$ cat config.mk
export PLATFORM = ihp-sg13g2
export DESIGN_NAME = rcu_rx_ctrl_flat
export DESIGN_NICKNAME = d
export VERILOG_FILES = /design/src/rtl/rcu_rx_ctrl_if.sv /design/src/rtl/rcu_rx_ctrl.sv /design/src/flat_wrapper.sv
export SDC_FILE = /design/constraint.sdc
export NUM_CORES = 1
export LEC_CHECK = 0
export BUFFER_PORTS_ARGS = -buffer_cell sg13g2_buf_2
export CORE_AREA = 18 18 81 84
export DETAILED_ROUTE_END_ITERATION = 12
export DIE_AREA = 0 0 99 102
export HOLD_SLACK_MARGIN = 0.1
export PLACE_DENSITY = 0.55
export SYNTH_ARGS = -nofsm -noshare
export SYNTH_HDL_FRONTEND = slang
export SYNTH_SLANG_ARGS = --single-unit
$ cat constraint.sdc
create_clock -name clk -period 1.02 [get_ports clk]
set_input_delay 0.051 -clock clk [delete_from_list [all_inputs] [get_ports clk]]
set_output_delay 0.051 -clock clk [all_outputs]
set_load 0.02 [all_outputs]
$ cat src/rtl/rcu_rx_ctrl_if.sv
// Handshake bundle between the receive datapath counters/checker and rcu_rx_ctrl.
// err_count exists only when RCU_ERR_COUNT_EN is defined.
interface rcu_rx_ctrl_if;
   logic       start_bit_detected;
   logic       packet_done;
   logic       framing_error;
   logic       sbc_clear;
   logic       sbc_enable;
   logic       enable_timer;
   logic       load_buffer;
   logic       rx_abort;
`ifdef RCU_ERR_COUNT_EN
   logic [7:0] err_count;
`endif

   // Datapath side: supplies detector/counter/checker status, consumes controls.
   modport master (
      output start_bit_detected, packet_done, framing_error,
`ifdef RCU_ERR_COUNT_EN
      input  err_count,
`endif
      input  sbc_clear, sbc_enable, enable_timer, load_buffer, rx_abort
   );

   // Controller side.
   modport slave (
      input  start_bit_detected, packet_done, framing_error,
`ifdef RCU_ERR_COUNT_EN
      output err_count,
`endif
      output sbc_clear, sbc_enable, enable_timer, load_buffer, rx_abort
   );
endinterface

$ cat src/rtl/rcu_rx_ctrl.sv
// Receiver control FSM with RECEIVE watchdog; Moore outputs decoded from state.
// Optional framing/abort error counter enabled by defining RCU_ERR_COUNT_EN.
module rcu_rx_ctrl #(
   parameter int unsigned TIMEOUT_CYCLES = 128,
   parameter int unsigned TO_WIDTH       = 8
) (
   input logic           clk,
   input logic           n_rst,
   rcu_rx_ctrl_if.slave  bus
);

   localparam logic [2:0] IDLE      = 3'd0;
   localparam logic [2:0] START_CLR = 3'd1;
   localparam logic [2:0] RECEIVE   = 3'd2;
   localparam logic [2:0] STOP_CHK  = 3'd3;
   localparam logic [2:0] ERR_WAIT  = 3'd4;
   localparam logic [2:0] LOAD      = 3'd5;
   localparam logic [2:0] ABORT     = 3'd6;

   localparam logic [TO_WIDTH-1:0] WD_LAST = TO_WIDTH'(TIMEOUT_CYCLES - 1);

   logic [2:0]          state, next_state;
   logic [TO_WIDTH-1:0] wd_count;
   logic                wd_expired;

   // packet_done wins over expiry, so expiry alone is qualified by !packet_done.
   assign wd_expired = (wd_count == WD_LAST) && !bus.packet_done;

   always_comb begin
      next_state = state;
      case (state)
         IDLE:      if (bus.start_bit_detected) next_state = START_CLR;
         START_CLR: next_state = RECEIVE;
         RECEIVE: begin
            if (bus.packet_done)  next_state = STOP_CHK;
            else if (wd_expired)  next_state = ABORT;
         end
         STOP_CHK:  next_state = ERR_WAIT;
         ERR_WAIT:  next_state = bus.framing_error ? IDLE : LOAD;
         LOAD:      next_state = IDLE;
         ABORT:     next_state = IDLE;
         default:   next_state = IDLE;
      endcase
   end

   always_ff @(posedge clk or negedge n_rst) begin
      if (!n_rst) state <= IDLE;
      else        state <= next_state;
   end

   // Cleared on entry to RECEIVE, counts while there, held elsewhere.
   always_ff @(posedge clk or negedge n_rst) begin
      if (!n_rst)
         wd_count <= '0;
      else if (state == START_CLR)
         wd_count <= '0;
      else if (state == RECEIVE && wd_count != WD_LAST)
         wd_count <= wd_count + 1'b1;
   end

   always_comb begin
      bus.sbc_clear    = (state == START_CLR) || (state == ABORT);
      bus.sbc_enable   = (state == STOP_CHK);
      bus.enable_timer = (state == RECEIVE);
      bus.load_buffer  = (state == LOAD);
      bus.rx_abort     = (state == ABORT);
   end

`ifdef RCU_ERR_COUNT_EN
   logic       err_event;
   logic [7:0] err_count_r;

   assign err_event = ((state == ERR_WAIT) && bus.framing_error) ||
                      ((state == RECEIVE) && wd_expired);

   always_ff @(posedge clk or negedge n_rst) begin
      if (!n_rst)
         err_count_r <= '0;
      else if (err_event && err_count_r != '1)
         err_count_r <= err_count_r + 1'b1;
   end

   assign bus.err_count = err_count_r;
`endif

endmodule

$ cat src/flat_wrapper.sv
// flat-port wrapper written by rule: the top's interface ports become plain ports
module rcu_rx_ctrl_flat 
#(
   parameter int unsigned TIMEOUT_CYCLES = 128,
   parameter int unsigned TO_WIDTH       = 8
)
  (clk, n_rst, bus_start_bit_detected, bus_packet_done, bus_framing_error, bus_sbc_clear, bus_sbc_enable, bus_enable_timer, bus_load_buffer, bus_rx_abort);
  rcu_rx_ctrl_if bus_i ();
  input logic clk;
  input logic n_rst;
  input wire logic [$bits(bus_i.start_bit_detected)-1:0] bus_start_bit_detected;
  input wire logic [$bits(bus_i.packet_done)-1:0] bus_packet_done;
  input wire logic [$bits(bus_i.framing_error)-1:0] bus_framing_error;
  output wire logic [$bits(bus_i.sbc_clear)-1:0] bus_sbc_clear;
  output wire logic [$bits(bus_i.sbc_enable)-1:0] bus_sbc_enable;
  output wire logic [$bits(bus_i.enable_timer)-1:0] bus_enable_timer;
  output wire logic [$bits(bus_i.load_buffer)-1:0] bus_load_buffer;
  output wire logic [$bits(bus_i.rx_abort)-1:0] bus_rx_abort;
  assign bus_i.start_bit_detected = bus_start_bit_detected;
  assign bus_i.packet_done = bus_packet_done;
  assign bus_i.framing_error = bus_framing_error;
  assign bus_sbc_clear = bus_i.sbc_clear;
  assign bus_sbc_enable = bus_i.sbc_enable;
  assign bus_enable_timer = bus_i.enable_timer;
  assign bus_load_buffer = bus_i.load_buffer;
  assign bus_rx_abort = bus_i.rx_abort;
  rcu_rx_ctrl #(.TIMEOUT_CYCLES(TIMEOUT_CYCLES), .TO_WIDTH(TO_WIDTH)) u_core (.clk(clk), .n_rst(n_rst), .bus(bus_i));
endmodule
==> summary.txt <==
Finish
  • Share of post-route cells with drive strength above 1: 0.2316
  • Syn-to-layout area delta: 23.36%
  • Diode count: 0
  • Fillers: 273
  • Final non-filler cell total: 95
  • Final instance area: 1332 sq um
  • NumNets Final: 101

Logic synthesis
  • Unique masters post-synth: 19
  • Most frequent cell after synthesis: dfrbpq_1
  • Synth Flop Type: dfrbpq_1
  • Syn Nets: 75
  • Synth area leader: dfrbpq_1
  • Yosys warns: 1
  • Synth Register Bits: 11
  • Cell count after synthesis: 70
  • Synth Cell Area: 1080 sq um
  • Syn_area_per_cell: 15.42 sq um
  • Top post-synthesis cells by area: dfrbpq_1, a21oi_1, o21ai_1
  • Post-synth top area share: 0.4992
  • Top post-synthesis cells by count: dfrbpq_1, a21oi_1, nand2_1, o21ai_1, nor2b_1
  • Sequential area share after synthesis: 0.4992

Placement
  • IO buf count: 9
  • Setup WS pre-CTS: 0.01596 ns
  • HPWL Detailed: 1607 um
  • RePlAce Congestion: 0.4779
  • Post-DP Area: 1219 sq um
  • Placed Instances: 87

Critical path
  • Startpoint types: flip-flop
  • Worst setup EP type: flip-flop
  • Crit path DAT: 0.99 ns
  • CP max FO: 5
  • Critical Path RT: 1.07 ns
  • CP Class: flip-flop to flip-flop

Timing
  • Clock Skew: 0.008961 ns
  • Worst setup margin: 0.07913 ns
  • Crit share post-route: 0.9224
  • # setup viols final: 0
  • Fmax: 1.063 GHz
  • Final Hold Viols: 0
  • Worst slew margin: 0.9184
  • Slew @ Worst Pin: 0.2046 ns
  • Max-fanout violation count: 0
  • Final Critical Period: 0.9409 ns
  • Count of final max-slew check failures: 0

Power and ir drop
  • Switch share: 0.3017
  • Worst vdd ir: 5918 uV
  • Clock power frac: 0.107
  • Static Leak: 0.1717 uW
  • Sw power: 438.4 uW
  • P_int: 1015 uW
  • Combinational power share: 0.341
  • Final Total Pwr: 1453 uW
  • Seq pwr share: 0.552
  • PwrDens: 1091 nW/um^2

Global routing
  • Routing usage on Metal4: 0
  • Metal2 global-route usage: 0.06864
  • Largest net degree at the start of global routing: 8
  • First-pass GRT wire length: 3297 um
  • Grt ovf: 0
  • Number of global-route vias before repair: 558
  • Gr busiest metal: Metal2
  • Overall Global Routing Usage: 0.03025
  • Antenna violations before repair: 0
  • GR Layer Usage Metal3: 0.05351

Detailed routing
  • Iter 0 DRT Violations: 16
  • Routed via count: 549
  • Wire per inst: 21.57 um
  • Vias/cell: 5.779
  • DRC viols: 0
  • Drt first pass iters: 4
  • Routed WL: 2049 um
  • DRT antenna net count: 0

Clock network
  • H-tree levels: 1
  • CTS Buf Count: 3
  • Clk root buf: buf_2
  • Register clock-pin slew on the reported worst setup and hold paths: 0.07 ns
  • Clock Sinks: 11
  • CTS tree: done
  • Worst-skew pair later-pin latency: 0.17 ns
  • Clock Tree Buf Depth: 2

Floorplanning
  • Die Width: 99 um
  • # Taps: 0
  • Core Region: 4010 sq um
  • Initial core utilization: 0.2692
  • Die footprint: 10100 sq um
  • Height of the die: 102 um
  • IO Pins: 10
  • FP Rows: 17

Status
  • Run status: finished clean

Min path
  • Hold Path Class: primary input to flip-flop

Run
  • Max-cap violation count: 0
area by class of cell:
type | count | area [sq um] | share of cell area
sequential | 11 | 542.5 | 0.4074
timing repair buffer | 21 | 201.4 | 0.1512
multi-input combinational | 55 | 533.4 | 0.4005
inverter | 4 | 21.77 | 0.01635
clock buffer | 3 | 27.22 | 0.02044
clock inverter | 1 | 5.443 | 0.004087
power by group through the flow:
stage          sequential (uW)  combinational, uW  clock, uW
5_1_grt                    812                544        181
2_1_floorplan              809                284          0
3_3_place_gp               806                462          0
6_report                   802                496        156
3_5_place_dp               807                466          0
4_1_cts                    791                477        164
worst paths after layout:
kind	from	to	slack, ns	cells after the start
worst max-delay path	u_core.wd_count[1]	u_core.wd_count[4]	0.08	5
worst min-delay path	bus_start_bit_detected	u_core.state[0]	0.18	4
worst max register to register	u_core.wd_count[1]	u_core.wd_count[4]	0.08	5
worst min register to register	u_core.state[0]	u_core.state[0]	0.29	1
max in group asynchronous	n_rst	u_core.wd_count[4]	0.29	3
min in group asynchronous	n_rst	u_core.wd_count[0]	0.45	2
cell usage in the layout (no fill, tap or decap):
cell type      instances
buf_1                  6
dlygate4sd3_1          3
nand4_1                2
and4_1                 1
nor2b_2                2
nor2_1                 5
nor4_1                 1
nand3_1                3
nor3_1                 3
dfrbpq_2               2
nand2b_1               4
o21ai_1                7
nand2_1                7
a21oi_1                7
xnor2_1                1
buf_2                 15
and2_1                 2
nand2_2                1
nor3_2                 2
dfrbpq_1               9
nor2b_1                4
inv_1                  5
nand3b_1               2
mux2_1                 1
sequential cells by signal, indices dropped and copies added, names as in the netlist:
name             flops
u_core.wd_count      8
u_core.state         3
repair_timing:
item	CTS	global route
hold buffers	3	0
setup buffers	0	1
setup endpoints to repair	0	8
hold endpoints to repair	6	0
resized for setup	0	7
logic make-up after synthesis:
logic type,count (synthesis),synth area share
compound gates,14,0.1176
simple gates,39,0.3328
mux,1,0.01681
buf+inv,4,0.02017
xor+xnor,1,0.01345
flops,11,0.4992
worst max-delay path: stages (launching register included):
cell and delay (ns):
dfrbpq_1 0.24, nand4_1 0.11, buf_2 0.12, nor3_2 0.12
nor2b_1 0.17, a21oi_1 0.08
routing by layer:
layer / vias up / wire [um]
Metal1: 299 / -
Metal2: 248 / 1099
Metal3: 2 / 945
Metal4: 0 / 3
Metal5: - / 0
metrics by stage:
stage | TNS (ns) | utilization | hold slack, ns
after detailed placement | 0 | 0.3041 | 0.2675
after global placement | 0 | 0.3041 | 0.2626
after global routing | -0.01866 | 0.3321 | 0.1670
final | 0 | 0.3321 | 0.1812
after CTS | 0 | 0.3244 | 0.1764
after floorplan | 0 | - | 0.1480
Power figures use the tool's default switching activity.
